[config.mk]
export PLATFORM = ihp-sg13g2
export DESIGN_NAME = max7219_rx
export DESIGN_NICKNAME = d
export VERILOG_FILES = /design/src/rtl/max7219_rx.sv
export SDC_FILE = /design/constraint.sdc
export NUM_CORES = 1
export LEC_CHECK = 0
export BUFFER_PORTS_ARGS = -buffer_cell sg13g2_buf_4
export CAP_MARGIN = 20
export CORE_ASPECT_RATIO = 0.5
export CORE_MARGIN = 17
export CORE_UTILIZATION = 25
export CTS_CLUSTER_DIAMETER = 200
export DETAILED_ROUTE_END_ITERATION = 16
export GPL_ROUTABILITY_DRIVEN = 0
export SETUP_SLACK_MARGIN = 0.2
export SYNTH_ARGS = -nofsm -noshare
export SYNTH_HDL_FRONTEND = slang
export SYNTH_SLANG_ARGS = --single-unit
[constraint.sdc]
create_clock -name clock -period 1.3 [get_ports clock]
set_clock_uncertainty 0.05 [all_clocks]
set_input_delay 0.065 -clock clock [delete_from_list [all_inputs] [get_ports clock]]
set_output_delay 0.065 -clock clock [all_outputs]
set_load 0.03 [all_outputs]
[src/rtl/max7219_rx.sv]
// MAX7219 3-wire link receiver: oversampled shift path feeding a shadow register file.
// Optional Code-B read-back decode is enabled with `define MAX_RX_DECODE_EN.
module max7219_rx #(
  parameter int DIGIT_NUM = 8
) (
  input  logic       clock,
  input  logic       reset,
  input  logic       sck,
  input  logic       din,
  input  logic       load,
  input  logic [2:0] rd_digit,
  output logic [7:0] rd_segments,
  output logic       frame_valid,
  output logic       frame_error,
  output logic [3:0] frame_addr,
  output logic [7:0] frame_data,
  output logic [7:0] decode_mode,
  output logic [3:0] intensity,
  output logic [2:0] scan_limit,
  output logic       shutdown_n,
  output logic       test_mode
);

  // [0],[1] synchronize, [2] holds the previous synchronized level for edge detect
  logic [2:0]  sck_q, load_q;
  logic [1:0]  din_q;
  logic        sck_rise, load_rise;
  logic [15:0] shift_q;
  logic [4:0]  bit_cnt;
  logic [7:0]  digit_q [DIGIT_NUM];
  logic        commit_ok;
  logic [3:0]  c_addr;
  logic [7:0]  c_data;
  logic [7:0]  raw_sel;
  logic [7:0]  seg_next;

  assign sck_rise  = sck_q[1] & ~sck_q[2];
  assign load_rise = load_q[1] & ~load_q[2];
  assign commit_ok = load_rise && (bit_cnt == 5'd16);
  assign c_addr    = shift_q[11:8];
  assign c_data    = shift_q[7:0];

  always_ff @(posedge clock) begin
    if (!reset) begin
      sck_q  <= '0;
      load_q <= '0;
      din_q  <= '0;
    end else begin
      sck_q  <= {sck_q[1:0], sck};
      load_q <= {load_q[1:0], load};
      din_q  <= {din_q[0], din};
    end
  end

  // load_rise implies synchronized load is high, so a coincident sck edge is dropped
  always_ff @(posedge clock) begin
    if (!reset) begin
      shift_q     <= '0;
      bit_cnt     <= '0;
      frame_valid <= 1'b0;
      frame_error <= 1'b0;
      frame_addr  <= '0;
      frame_data  <= '0;
      decode_mode <= '0;
      intensity   <= '0;
      scan_limit  <= '0;
      shutdown_n  <= 1'b0;
      test_mode   <= 1'b0;
    end else begin
      frame_valid <= 1'b0;
      frame_error <= 1'b0;
      if (load_rise) begin
        bit_cnt <= '0;
        if (commit_ok) begin
          frame_valid <= 1'b1;
          frame_addr  <= c_addr;
          frame_data  <= c_data;
          case (c_addr)
            4'h9:    decode_mode <= c_data;
            4'hA:    intensity   <= c_data[3:0];
            4'hB:    scan_limit  <= c_data[2:0];
            4'hC:    shutdown_n  <= c_data[0];
            4'hF:    test_mode   <= c_data[0];
            default: ;
          endcase
        end else begin
          frame_error <= 1'b1;
        end
      end else if (sck_rise && !load_q[1]) begin
        shift_q <= {shift_q[14:0], din_q[1]};
        if (bit_cnt != 5'd31) bit_cnt <= bit_cnt + 5'd1;
      end
    end
  end

  // digit addresses past DIGIT_NUM match no slot and are silently dropped
  always_ff @(posedge clock) begin
    for (int i = 0; i < DIGIT_NUM; i++) begin
      if (!reset)
        digit_q[i] <= '0;
      else if (commit_ok && c_addr == 4'(i + 1))
        digit_q[i] <= c_data;
    end
  end

`ifdef MAX_RX_DECODE_EN
  function automatic logic [6:0] code_b(input logic [3:0] v);
    case (v)
      4'h0: code_b = 7'h7E;
      4'h1: code_b = 7'h30;
      4'h2: code_b = 7'h6D;
      4'h3: code_b = 7'h79;
      4'h4: code_b = 7'h33;
      4'h5: code_b = 7'h5B;
      4'h6: code_b = 7'h5F;
      4'h7: code_b = 7'h70;
      4'h8: code_b = 7'h7F;
      4'h9: code_b = 7'h7B;
      4'hA: code_b = 7'h01;
      4'hB: code_b = 7'h4F;
      4'hC: code_b = 7'h37;
      4'hD: code_b = 7'h0E;
      4'hE: code_b = 7'h67;
      default: code_b = 7'h00;
    endcase
  endfunction
`endif

  always_comb begin
    raw_sel = '0;
    for (int i = 0; i < DIGIT_NUM; i++)
      if (rd_digit == 3'(i)) raw_sel = digit_q[i];
  end

  always_comb begin
    seg_next = raw_sel;
`ifdef MAX_RX_DECODE_EN
    if (decode_mode[rd_digit]) seg_next = {raw_sel[7], code_b(raw_sel[3:0])};
`endif
    if (test_mode)
      seg_next = 8'hFF;
    else if (!shutdown_n)
      seg_next = 8'h00;
    else if (rd_digit > scan_limit || {1'b0, rd_digit} >= 4'(DIGIT_NUM))
      seg_next = 8'h00;
  end

  always_ff @(posedge clock) begin
    if (!reset) rd_segments <= '0;
    else        rd_segments <= seg_next;
  end

endmodule

[ihp-sg13g2_excerpts/config.mk]
# Excerpt of ihp-sg13g2/config.mk
# The design's config.mk overrides what is set with ?=.
export DONT_USE_CELLS += \
sg13g2_lgcp_1 \
sg13g2_sighold \
sg13g2_slgcp_1 \
sg13g2_dfrbp_2
export MIN_ROUTING_LAYER    ?= Metal2
export MAX_ROUTING_LAYER    ?= Metal5
[ihp-sg13g2_excerpts/tech.lef]
# Excerpt of ihp-sg13g2/lef/sg13g2_tech.lef
LAYER Metal2
  TYPE ROUTING ;
  DIRECTION VERTICAL ;
  PITCH 0.48 ;
  WIDTH 0.20 ;
END Metal2
LAYER Metal3
  TYPE ROUTING ;
  DIRECTION HORIZONTAL ;
  PITCH 0.42 ;
  WIDTH 0.20 ;
END Metal3
LAYER Metal4
  TYPE ROUTING ;
  DIRECTION VERTICAL ;
  PITCH 0.48 ;
  WIDTH 0.20 ;
END Metal4
LAYER Metal5
  TYPE ROUTING ;
  DIRECTION HORIZONTAL ;
  PITCH 0.42 ;
  WIDTH 0.20 ;
END Metal5
# Excerpt of ihp-sg13g2/lef/sg13g2_stdcell.lef
SITE CoreSite
  CLASS CORE ;
  SIZE 0.48 BY 3.78 ;
END CoreSite
[ihp-sg13g2_excerpts/setRC.tcl]
# Excerpt of ihp-sg13g2/setRC.tcl
# kohm/um and pF/um, for estimates until the routed wires are extracted.
set_layer_rc -layer Metal2 -resistance 2.53519E-03 -capacitance 1.69121E-04
set_layer_rc -layer Metal3 -resistance 1.54329E-03 -capacitance 1.82832E-04
set_layer_rc -layer Metal4 -resistance 6.31424E-04 -capacitance 1.66454E-04
set_layer_rc -layer Metal5 -resistance 6.84051E-04 -capacitance 8.57431E-05
set_wire_rc -signal -resistance 2.07259E-03 -capacitance 1.73072E-04
set_wire_rc -clock -resistance 2.48603E-03 -capacitance 1.44812E-04
[ihp-sg13g2_excerpts/cells.lib]
/* Parts of the Liberty data used for synthesis and timing (excerpt, values as in the source). It
   holds, for a selection of cell families, the type with the most instances after synthesis (run
   1). Some cells of the worst setup path after synthesis (run 1) are included. Some of that path's
   arcs have their delay table, with only the index points near the path's slews and loads. Of an
   arc's conditions, only those that set its delay on the path are kept. The other tables are
   samples, cut to their first index points. Other cells, attributes and tables are omitted. */
/* ihp-sg13g2/lib/sg13g2_stdcell_typ_1p20V_25C.lib */
library (sg13g2_stdcell_typ_1p20V_25C) {
  delay_model : table_lookup;
  capacitive_load_unit (1,pf);
  leakage_power_unit : "1pW";
  time_unit : "1ns";
  voltage_unit : "1V";
  nom_temperature : 25;
  nom_voltage : 1.2;
  operating_conditions (sg13g2_stdcell_typ_1p20V_25C) {
    process : 1;
    temperature : 25;
    voltage : 1.2;
  }
  power_lut_template (POWER_7x7ds1) {
    variable_1 : input_transition_time;
    variable_2 : total_output_net_capacitance;
  }
  lu_table_template (TIMING_DELAY_7x7ds1) {
    variable_1 : input_net_transition;
    variable_2 : total_output_net_capacitance;
  }
  power_lut_template (passive_POWER_7x1ds1) {
    variable_1 : input_transition_time;
  }
  cell (sg13g2_and2_1) {
    area : 9.072;
    cell_leakage_power : 137.61;
    pin (X) {
      direction : "output";
      function : "(A*B)";
    }
    pin (A) {
      direction : "input";
      capacitance : 0.00254256;
    }
    pin (B) {
      direction : "input";
      capacitance : 0.00253612;
    }
  }
  cell (sg13g2_and4_1) {
    area : 14.5152;
    pin (X) {
      direction : "output";
      function : "(A*B*C*D)";
      timing () {
        related_pin : "B";
        timing_sense : positive_unate;
        timing_type : combinational;
        cell_rise (TIMING_DELAY_7x7ds1) {
          index_1 ("0.0186, 0.0966");
          index_2 ("0.001, 0.0234, 0.039");
          values ( \
            "0.127583, 0.210797, 0.255763", \
            "0.157046, 0.240545, 0.285983" \
          );
        }
      }
      timing () {
        related_pin : "C";
        timing_sense : positive_unate;
        timing_type : combinational;
        cell_rise (TIMING_DELAY_7x7ds1) {
          index_1 ("0.0186, 0.0966");
          index_2 ("0.001, 0.0234, 0.039");
          values ( \
            "0.135677, 0.218892, 0.264012", \
            "0.163985, 0.247489, 0.292928" \
          );
        }
      }
    }
    pin (A) {
      direction : "input";
      capacitance : 0.00236977;
    }
    pin (B) {
      direction : "input";
      capacitance : 0.00249579;
    }
    pin (C) {
      direction : "input";
      capacitance : 0.00249119;
    }
    pin (D) {
      direction : "input";
      capacitance : 0.00249915;
    }
  }
  cell (sg13g2_buf_4) {
    area : 14.5152;
    pin (X) {
      direction : "output";
      function : "A";
      timing () {
        related_pin : "A";
        timing_sense : positive_unate;
        timing_type : combinational;
        cell_rise (TIMING_DELAY_7x7ds1) {
          index_1 ("0.0186, 0.0966");
          index_2 ("0.001, 0.0936");
          values ( \
            "0.0708627, 0.146472", \
            "0.112562, 0.189354" \
          );
        }
      }
    }
    pin (A) {
      direction : "input";
      capacitance : 0.00370215;
    }
  }
  cell (sg13g2_dfrbpq_1) {
    area : 48.9888;
    cell_leakage_power : 510.516;
    pin (Q) {
      direction : "output";
      function : "IQ";
      timing () {
        related_pin : "CLK";
        timing_sense : non_unate;
        timing_type : rising_edge;
        cell_rise (TIMING_DELAY_7x7ds1) {
          index_1 ("0.0186, 0.0966");
          index_2 ("0.001, 0.0234");
          values ( \
            "0.156312, 0.221556", \
            "0.193883, 0.259702" \
          );
        }
      }
    }
    pin (CLK) {
      direction : "input";
      capacitance : 0.00276968;
      internal_power () {
        rise_power (passive_POWER_7x1ds1) {
          index_1 ("0.0186, 0.0966, 0.174");
          values ( \
            "0.0110468, 0.0106605, 0.0106869" \
          );
        }
      }
    }
    pin (D) {
      direction : "input";
      capacitance : 0.00141962;
    }
    pin (RESET_B) {
      direction : "input";
      capacitance : 0.00508666;
    }
    ff (IQ,IQN) {
      clear : "RESET_B'";
      clocked_on : "CLK";
      next_state : "D";
    }
  }
  cell (sg13g2_mux2_1) {
    area : 18.144;
    cell_leakage_power : 246.339;
    pin (X) {
      direction : "output";
      function : "(!S*A0)+(S*A1)";
      timing () {
        related_pin : "S";
        timing_sense : negative_unate;
        timing_type : combinational;
        when : "(A0 * !A1)";
        cell_fall (TIMING_DELAY_7x7ds1) {
          index_1 ("0.0186, 0.0966");
          index_2 ("0.001, 0.0234");
          values ( \
            "0.138607, 0.204684", \
            "0.171992, 0.237997" \
          );
        }
      }
      internal_power () {
        related_pin : "S";
        rise_power (POWER_7x7ds1) {
          index_1 ("0.0186, 0.0966");
          index_2 ("0.001, 0.0234");
          values ( \
            "0.00907677, 0.00945737", \
            "0.00898543, 0.00934673" \
          );
        }
      }
    }
    pin (A0) {
      direction : "input";
      capacitance : 0.00278055;
    }
    pin (A1) {
      direction : "input";
      capacitance : 0.00288461;
    }
    pin (S) {
      direction : "input";
      capacitance : 0.00505031;
    }
  }
  cell (sg13g2_nor2b_2) {
    area : 12.7008;
    pin (Y) {
      direction : "output";
      function : "!(A+!B_N)";
      timing () {
        related_pin : "B_N";
        timing_sense : positive_unate;
        timing_type : combinational;
        cell_rise (TIMING_DELAY_7x7ds1) {
          index_1 ("0.0186, 0.0966");
          index_2 ("0.001, 0.0468");
          values ( \
            "0.0785573, 0.213982", \
            "0.116584, 0.252127" \
          );
        }
      }
    }
    pin (A) {
      direction : "input";
      capacitance : 0.00567165;
    }
    pin (B_N) {
      direction : "input";
      capacitance : 0.00268047;
    }
  }
}
# Use of the excerpt's cells after synthesis (run 1)
# synth_cells_by_type
cell,n,total_area_um2
dfrbpq_1,128,6270.6
and2_1,98,889.1
mux2_1,94,1705.5
buf_4,8,116.1
and4_1,2,29.0
nor2b_2,1,12.7
types not in the excerpt (26),243,2338.6
all cells,574,11361.6

# Worst setup path after synthesis (run 1), arc by arc
# Ideal clock, no wire load.
# synth_path_start
kind,reg-to-reg
launch_clk_at_ns,0.0000
# synth_arcs
cell,pins,edges,in_slew_ns,load_pF,arc_delay_ns,t_out_ns
dfrbpq_1,CLK to Q,rise to rise,0.0000,0.0167,0.1930,0.1930
nor2b_2,B_N to Y,rise to rise,0.0775,0.0087,0.1299,0.3230
and4_1,C to X,rise to rise,0.0560,0.0087,0.1779,0.5009
buf_8,A to X,rise to rise,0.0608,0.0374,0.0907,0.5916
and4_1,B to X,rise to rise,0.0337,0.0039,0.1439,0.7355
buf_4,A to X,rise to rise,0.0426,0.0408,0.1163,0.8518
mux2_1,S to X,rise to fall,0.0576,0.0014,0.1565,1.0084
# synth_capture
arrival_time_ns,1.0084
required_ns,1.1278
setup_slack_ns,0.1194

==> results of run 1 <==
-- what timing repair did --
item	4_1_cts	5_1_grt
hold buffers	3	0
setup buffers	6	7
pin swaps	2	5
gates resized for setup	11	6
endpoints found under the hold margin	3	0
setup endpoints to repair	90	112
-- routing by layer --
| metal | GRT usage [%] | wire length [um] | vias up |
|---|---|---|---|
| Metal1 | - | - | 2438 |
| Metal2 | 12.24 | 12310 | 2011 |
| Metal3 | 6.661 | 8348 | 82 |
| Metal4 | 0 | 405 | 4 |
| Metal5 | 0 | 5 | - |
-- through the flow --
stage	setup WS, ns	instances	cell area, um^2	total power [W]
2_1_floorplan	0.1788	701	12310	0.005549
3_3_place_gp	0.06312	756	12980	0.005599
3_5_place_dp	0.01942	756	12980	0.005602
4_1_cts	0.1105	815	15360	0.01284
5_1_grt	0.04717	822	15440	0.01308
6_report	0.08993	822	15440	0.01279
-- cells in the mapped netlist, types with 2 or more instances --
cell      instances  share of area (%)
or2_1             2               0.16
a221oi_1          9                1.1
mux2_1           94                 15
and2_1           98                7.8
buf_4             8                1.0
buf_2            10               0.80
a21o_1            4               0.45
inv_1             9               0.43
a22oi_1           4               0.38
nand4_1           3               0.29
a21oi_1          32                2.6
nor3_1            7               0.56
o21ai_1           6               0.48
or4_1             2               0.26
nand2b_1          6               0.48
nor2b_1          10               0.80
nand3_1          18                1.4
nor3_2            2               0.29
nand2_1          61                3.9
nor2_1            8               0.51
mux4_1            6                2.0
dfrbpq_1        128                 55
and4_1            2               0.26
and3_1            5               0.56
buf_1            33                2.1
-- critical path, stage by stage, from the launching register on --
cell and delay (ns):
dfrbpq_2 0.18, nor2b_2 0.11, and4_2 0.25, buf_2 0.11
buf_8 0.08, nand3_1 0.07, buf_2 0.12, mux2_1 0.13
-- final cells by class --
class / count / area, um^2
clock buffers: 50 / 2230
fillers: 2775 / 28930
inverters: 9 / 50.80
multi-input cells: 383 / 4531
flip-flops and latches: 128 / 6280
tie cells: 128 / 929.0
repair buffers: 124 / 1419
-- final timing paths --
check / startpoint / to / slack (ns) / depth (start not counted)
worst max-delay path: load_q[1]$_SDFF_PN0_ / intensity[3]$_SDFFE_PN0P_ / 0.09 / 7
worst min-delay path: reset / sck_q[1]$_SDFF_PN0_ / 0.06 / 3
worst max register to register: load_q[1]$_SDFF_PN0_ / intensity[3]$_SDFFE_PN0P_ / 0.09 / 7
worst min register to register: sck_q[0]$_SDFF_PN0_ / sck_q[1]$_SDFF_PN0_ / 0.21 / 1
-- power by group through the flow --
stage          Clock [W]  Sequential, W  Combinational [W]
3_5_place_dp           0        0.00540           0.000204
5_1_grt          0.00746        0.00536           0.000251
3_3_place_gp           0        0.00540           0.000202
2_1_floorplan          0        0.00540           0.000151
4_1_cts          0.00727        0.00536           0.000215
6_report         0.00720        0.00536           0.000224
-- kinds of logic (layout without fill, tap and decap cells) --
family                 Yosys count  after routing
buffers and inverters           62            183
other                            1            128
multiplexers                   100            100
AO/OA/AOI/OAI                   55             55
AND/OR/NAND/NOR                228            228
flip-flops                     128            128
-- flip-flops by register name, summed over array words and instances (netlist names), 4 cells and up --
register	cells
intensity	4
decode_mode	8
frame_addr	4
bit_cnt	5
frame_data	8
rd_segments	8
digit_q	64
shift_q	12
==> results.cfg, run 1 <==
[status]
status = complete, but fails checks
violations = max-fanout violations

[clock_tree]
cts_root_buf = buf_16
htree_levels = 5
cts-buffers-inserted = 49
cts_buffer_depth = 3
cts_tree = built
path_clk_slew_ns = 0.02
clock-sinks = 128
clk_latency_ns = 0.29

[floorplanning]
die_width_um = 335.5
die_area_um2 = 61980
taps = 0
num_rows = 39
core_um2 = 44370
start_util_pct = 25.61
dieHeight_um = 184.7
ioPinCount = 47

[final_layout]
drive_above_1_share_pct = 15.69
layout_commonest_cell = tiehi
final_cell_mix = 128 x tiehi, 123 x dfrbpq_1, 98 x and2_1, 94 x mux2_1, 61 x nand2_1
final_util_pct = 34.80
num_antenna_cells = 0
nets = 831
syn2layout_area_growth_pct = 35.88

[setup_path]
required_ns = 1.42
start_kind = register
critPathMaxFanout = 6
cp.arrival_ns = 1.33
critPathKind = register to register
cp-end-kind = register

[synthesis]
ys_seq_elements = 128
syn_avg_cell_area_um2 = 19.79
synth_comb_area_leader = simple AND/OR/NAND/NOR gates
syn_inst = 574
ys_seq_area_share_pct = 55.19
synthSimpleGateAreaFrac_pct = 17.74
synthMuxAreaShare_pct = 17.02
synth_compound_area_share_pct = 5.013
synth-xor-area-share_pct = 0
ys.warnings.count = 1
netlist_area_um2 = 11360
synth_cell_types = 32
synth-main-ff-cell = dfrbpq_1

[drt]
wl_um = 21070
drt_pass1_iterations = 4
wl_per_cell_um = 25.63
vias = 4535
antenna_left = 0
via_per_inst = 5.517
drt_iter0_markers = 241
drc = 0

[sta]
setup_violations = 0
fmax_ghz = 0.8264
maxSlewViolCount = 0
hold_violations = 0
max_slew.worst_pin.slew_ns = 0.2033
slew-limit-headroom_pct = 91.89
hold-worst-slack_ns = 0.05610
rsz0062_at_grt = yes
drv_fanout = 1
fin_setup_tns_ns = 0
min_period_over_period_pct = 93.08
fin_crit_ns = 1.210

[placed_design]
hpwl_um = 15130
portBuffers = 46

[grt]
grt_pass1_vias = 4654
antenna_found_initial = 0
overflow = 0
grt_pass1_wl_um = 32430
grt_start_max_net_pins = 17
track_usage_pct = 4.566

[power]
comb_power_share_pct = 1.8
intPower_w = 0.01089
p_leak_nw = 1927
p_seq_share_pct = 41.9
p_switching_w = 0.001891
power.share.clock_pct = 56.3
vdd_drop_max_mv = 9.906
power_density_nw_per_um2 = 828.3
swShare_pct = 14.79

[worst_hold_path]
hold_class = primary input to register

[job]
cap_violations = 0
No activity file was read; power rests on OpenSTA's default activity.
==> run 2, diff against run 1 <==
--- a/config.mk
+++ b/config.mk
@@ -11,8 +11,10 @@
 export CORE_MARGIN = 17
 export CORE_UTILIZATION = 25
 export CTS_CLUSTER_DIAMETER = 200
+export CTS_CLUSTER_SIZE = 8
 export DETAILED_ROUTE_END_ITERATION = 16
 export GPL_ROUTABILITY_DRIVEN = 0
+export GPL_TIMING_DRIVEN = 0
 export SETUP_SLACK_MARGIN = 0.2
 export SYNTH_ARGS = -nofsm -noshare
 export SYNTH_HDL_FRONTEND = slang
==> constraint.sdc (replaced) <==
create_clock -name clock -period 1.3 [get_ports clock]
set_clock_uncertainty 0.05 [all_clocks]
set_input_delay 0.065 -clock clock [delete_from_list [all_inputs] [get_ports clock]]
set_output_delay 0.065 -clock clock [all_outputs]
set_load 0.05 [all_outputs]
==> run 2 against run 1 <==
Net effect:
- the flow still finishes with violations (max-fanout violations)
- worst setup slack lost 0.064 ns
- final cell count grew 3.4%
- clock-buffer cell count increased by 1
- critical endpoint is now test_mode$_SDFFE_PN0P_
- largest cell class unchanged
- largest power group unchanged
==> results.cfg, run 2 (synthesis results as in run 1) <==
[floorplanning]
core_um2 = 44370
start_util_pct = 25.61
taps = 0
die_area_um2 = 61980
dieHeight_um = 184.7
die_width_um = 335.5
ioPinCount = 47
num_rows = 39

[drt]
via_per_inst = 5.751
drc = 0
drt_pass1_iterations = 4
vias = 4888
wl_um = 25020
drt_iter0_markers = 307
wl_per_cell_um = 29.44
antenna_left = 0

[sta]
hold_violations = 0
drv_fanout = 1
slew-limit-headroom_pct = 87.41
fmax_ghz = 0.7851
max_slew.worst_pin.slew_ns = 0.3158
rsz0062_at_grt = yes
maxSlewViolCount = 0
setup_violations = 0
fin_crit_ns = 1.274
min_period_over_period_pct = 97.98

[final_layout]
drive_above_1_share_pct = 20.82
fin_area_um2 = 16150
top_register = digit_q
final_cell_mix = 128 x tiehi, 124 x dfrbpq_1, 98 x and2_1, 94 x mux2_1, 59 x buf_1
num_antenna_cells = 0
top_regs = digit_q x64, shift_q x12
nets = 858
layout_commonest_cell = tiehi
final_cell_count_no_fill = 850
largest_reg_flops = 64
syn2layout_area_growth_pct = 42.16

[clock_tree]
cts_tree = built
htree_levels = 5
clk_latency_ns = 0.28
cts_root_buf = buf_16
cts-buffers-inserted = 49
path_clk_slew_ns = 0.02
cts_buffer_depth = 3
clock-sinks = 128

[power]
p_leak_nw = 1906
power_density_nw_per_um2 = 797.4
vdd_drop_max_mv = 13.26

[setup_path]
critPathMaxFanout = 2
critPathKind = register to register
required_ns = 1.41
cp-end-kind = register
cp.arrival_ns = 1.39
start_kind = register

[placed_design]
hpwl_um = 18190
dp_cells = 779
portBuffers = 43
placed_cell_area_um2 = 13190

[grt]
grt_start_max_net_pins = 17
overflow = 0
antenna_found_initial = 0
grt_pass1_vias = 5061
grt_pass1_wl_um = 37740
track_usage_pct = 5.385

[status]
violations = max-fanout violations
status = complete, but fails checks

[job]
cap_violations = 0

[worst_hold_path]
hold_class = primary input to register
==> run 2: critical path, stage by stage (launching register included) <==
cell	delay, ns
dfrbpq_2	0.18
nor2b_2	0.11
and4_1	0.19
buf_8	0.09
buf_16	0.07
buf_1	0.08
nand4_1	0.21
mux2_1	0.18
==> run 2: power by group <==
| part | internal (W) | switching [W] |
|---|---|---|
| Combinational | 0.0000908 | 0.000170 |
| Clock | 0.00546 | 0.00179 |
| Sequential | 0.00536 | 0.00000357 |
==> run 2: repair_timing <==
item / CTS / global route
setup endpoints to repair: 112 / 119
setup buffers: 9 / 8
hold buffers: 3 / 0
pin swaps: 10 / 15
gates resized for setup: 52 / 29
endpoints found under the hold margin: 3 / 0
cloned: 0 / 0
==> run 2: cell type report <==
type	count	area (um^2)
tie	128	929.0
timing repair buffer	98	1361
sequential	128	6278
buffer	53	649.6
multi-input combinational	383	4645
clock buffer	51	2237
inverter	9	52.62
fill	2716	28220
==> run 2: final timing paths <==
path	startpoint	endpoint	slack (ns)	depth (start not counted)
worst max-delay path	load_q[1]$_SDFF_PN0_	test_mode$_SDFFE_PN0P_	0.03	7
worst min-delay path	reset	decode_mode[2]$_SDFFE_PN0P_	0.14	4
worst max register to register	load_q[1]$_SDFF_PN0_	test_mode$_SDFFE_PN0P_	0.03	7
worst min register to register	load_q[0]$_SDFF_PN0_	load_q[1]$_SDFF_PN0_	0.21	1
==> run 2: metrics by stage <==
stage          setup TNS (ns)  setup WS [ns]  total power, W  hold slack [ns]  utilization (%)
2_1_floorplan               0         0.1788        0.005550           0.1063                -
3_3_place_gp                0        0.06362        0.005606           0.1731            29.15
3_5_place_dp           -8.820        -0.3434        0.005631           0.1729            29.72
4_1_cts                     0        0.01249         0.01290           0.1252            35.78
5_1_grt               -0.1404       -0.02257         0.01315           0.1476            36.40
6_report                    0        0.02624         0.01288           0.1423            36.40
==> run 2: layer usage <==
layer   GRT usage (%)  routed length, um  up-vias
Metal1              -                  -     2493
Metal2          13.71              13790     2245
Metal3          8.301              10340      146
Metal4         0.1470                832        4
Metal5              0                 70        -
==> run 3, diff against run 2 <==
==> constraint.sdc (replaced) <==
create_clock -name clock -period 1.45 [get_ports clock]
set_clock_uncertainty 0.05 [all_clocks]
set_input_delay 0.0725 -clock clock [delete_from_list [all_inputs] [get_ports clock]]
set_output_delay 0.0725 -clock clock [all_outputs]
set_load 0.05 [all_outputs]
==> run 3 against run 2 <==
Net effect:
- the run still ends with max-fanout violations unresolved
- clock power is 11% lower
- power is 11% lower
- non-clock buffer count is 4 lower
- sequential power is 10% lower
- hold slack worse by 0.011 ns
- sequential share of layout area is 1.1 points higher
- core utilization is 0.98 points lower
- wire length is 0.36% higher
- register-to-register slack better by 0.19 ns
- critical path depth is 1 higher
- final cell count is 0.71% lower
- combinational power is 12% lower
- highest routed layer is now Metal4
==> results.cfg, run 3 (synthesis results as in run 1) <==
[clock_tree]
htree_levels = 5
clock-sinks = 128
cts_buffer_depth = 3
path_clk_slew_ns = 0.02
cts-buffers-inserted = 49
cts_tree = built
clk_latency_ns = 0.29
cts_root_buf = buf_16

[placed_design]
portBuffers = 43
hpwl_um = 18330

[sta]
fin_setup_tns_ns = 0
fmax_ghz = 0.8085
hold_violations = 0
min_period_over_period_pct = 85.30
drv_fanout = 1
fin_crit_ns = 1.237
maxSlewViolCount = 0
max_slew.worst_pin.slew_ns = 0.2974
slew-limit-headroom_pct = 88.14
setup_violations = 0
rsz0062_at_grt = yes

[power]
p_leak_nw = 1921
vdd_drop_max_mv = 11.54
power_density_nw_per_um2 = 732.8

[setup_path]
required_ns = 1.56
cp-end-kind = register
crit_top_cell = buf_16
slowest_delay_ns = 0.21
critPathKind = register to register
start_kind = register
crit_chain = nor3_2, and4_1, buf_8, buf_16, buf_16, nand3_1, buf_4, mux2_1
crit_slowest_cell = dfrbpq_1
cp.arrival_ns = 1.35
r2r_slack_ns = 0.21
critPathMaxFanout = 8

[status]
status = complete, but fails checks
violations = max-fanout violations

[drt]
wl_per_cell_um = 29.76
drt_pass1_iterations = 5
drt_iter0_markers = 302
wl_um = 25120
via_per_inst = 5.789
antenna_left = 0
vias = 4886
drc = 0

[grt]
grt_pass1_vias = 4952
grt_pass1_wl_um = 38090
antenna_found_initial = 0
track_usage_pct = 5.451
grt_start_max_net_pins = 17
overflow = 0

[final_layout]
top_register = digit_q
drive_above_1_share_pct = 15.76
num_antenna_cells = 0
final_util_pct = 35.43
top_regs = digit_q x64, shift_q x12
fill_cells = 2742
layout_commonest_cell = tiehi
largest_reg_flops = 64
syn2layout_area_growth_pct = 38.34
final_cell_mix = 128 x tiehi, 125 x dfrbpq_1, 98 x and2_1, 94 x mux2_1, 70 x buf_1
nets = 854

[floorplanning]
taps = 0
dieHeight_um = 184.7
core_um2 = 44370
die_width_um = 335.5
die_area_um2 = 61980
num_rows = 39
ioPinCount = 47
start_util_pct = 25.61

[job]
cap_violations = 0

[worst_hold_path]
hold_class = primary input to register
-- run 3: cell types whose count changed in the layout (fill, tap and decap cells not counted), sizes merged --
| cell | before | now |
|---|---|---|
| buf | 199 | 193 |
-- run 3: final cells by class --
class                   instances  area [um^2]  share of cell area, %
flip-flops and latches        128         6276                  39.93
tie cells                     128        929.0                  5.910
clock buffers                  49         2223                  14.14
repair buffers                 94         1116                  7.099
plain buffers                  53        587.9                  3.740
multi-input cells             383         4536                  28.86
inverters                       9        50.80                 0.3232
-- run 3: routing by layer --
metal   GRT usage [%]  up-vias  share of wire [%]  routed length, um
Metal5              0        -                  0                  0
Metal3          8.584      154                 42              10590
Metal2          13.77     2238                 54              13530
Metal4        0.02800        0                4.0                997
Metal1              -     2494                  -                  -
-- run 3: what timing repair did --
item | 4_1_cts | 5_1_grt
gates resized for setup | 16 | 16
hold buffers | 3 | 0
setup endpoints to repair | 74 | 86
setup buffers | 8 | 5
gates cloned | 0 | 0
endpoints found under the hold margin | 3 | 0
pin swaps | 2 | 1
-- run 3: critical path: cells and delay by family (launching register included) --
| family | cells | cell delay [ns] |
|---|---|---|
| simple gates | 3 | 0.33 |
| buf+inv | 4 | 0.36 |
| mux | 1 | 0.15 |
| flops | 1 | 0.21 |
-- run 3: worst paths after layout --
| path | startpoint | endpoint | cells after the start |
|---|---|---|---|
| worst min register to register | din_q[0]$_SDFF_PN0_ | din_q[1]$_SDFF_PN0_ | 1 |
| worst max register to register | bit_cnt[2]$_SDFFE_PP0P_ | digit_q[1][1]$_SDFFCE_PN0P_ | 8 |
| worst max-delay path | bit_cnt[2]$_SDFFE_PP0P_ | digit_q[1][1]$_SDFFCE_PN0P_ | 8 |
| worst min-delay path | reset | decode_mode[3]$_SDFFE_PN0P_ | 4 |
-- run 3: metrics by stage --
| step | worst slack [ns] | cell area [um^2] | power, W | std cells | hold slack [ns] |
|---|---|---|---|---|---|
| floorplan | 0.2694 | 12280 | 0.004975 | 701 | 0.1138 |
| global placement | 0.1419 | 12910 | 0.005025 | 744 | 0.1801 |
| detailed placement | -0.1791 | 13160 | 0.005048 | 779 | 0.1801 |
| CTS | 0.1991 | 15590 | 0.01154 | 839 | 0.1267 |
| global route | 0.1285 | 15720 | 0.01177 | 844 | 0.1048 |
| finish | 0.2132 | 15720 | 0.01152 | 844 | 0.1314 |
-- run 3: power breakdown --
part,total (W),internal (W),switching (W)
logic,0.000229,0.0000769,0.000152
registers,0.00481,0.00480,0.00000262
clock network,0.00648,0.00488,0.00160
total,0.0115,0.00976,0.00175
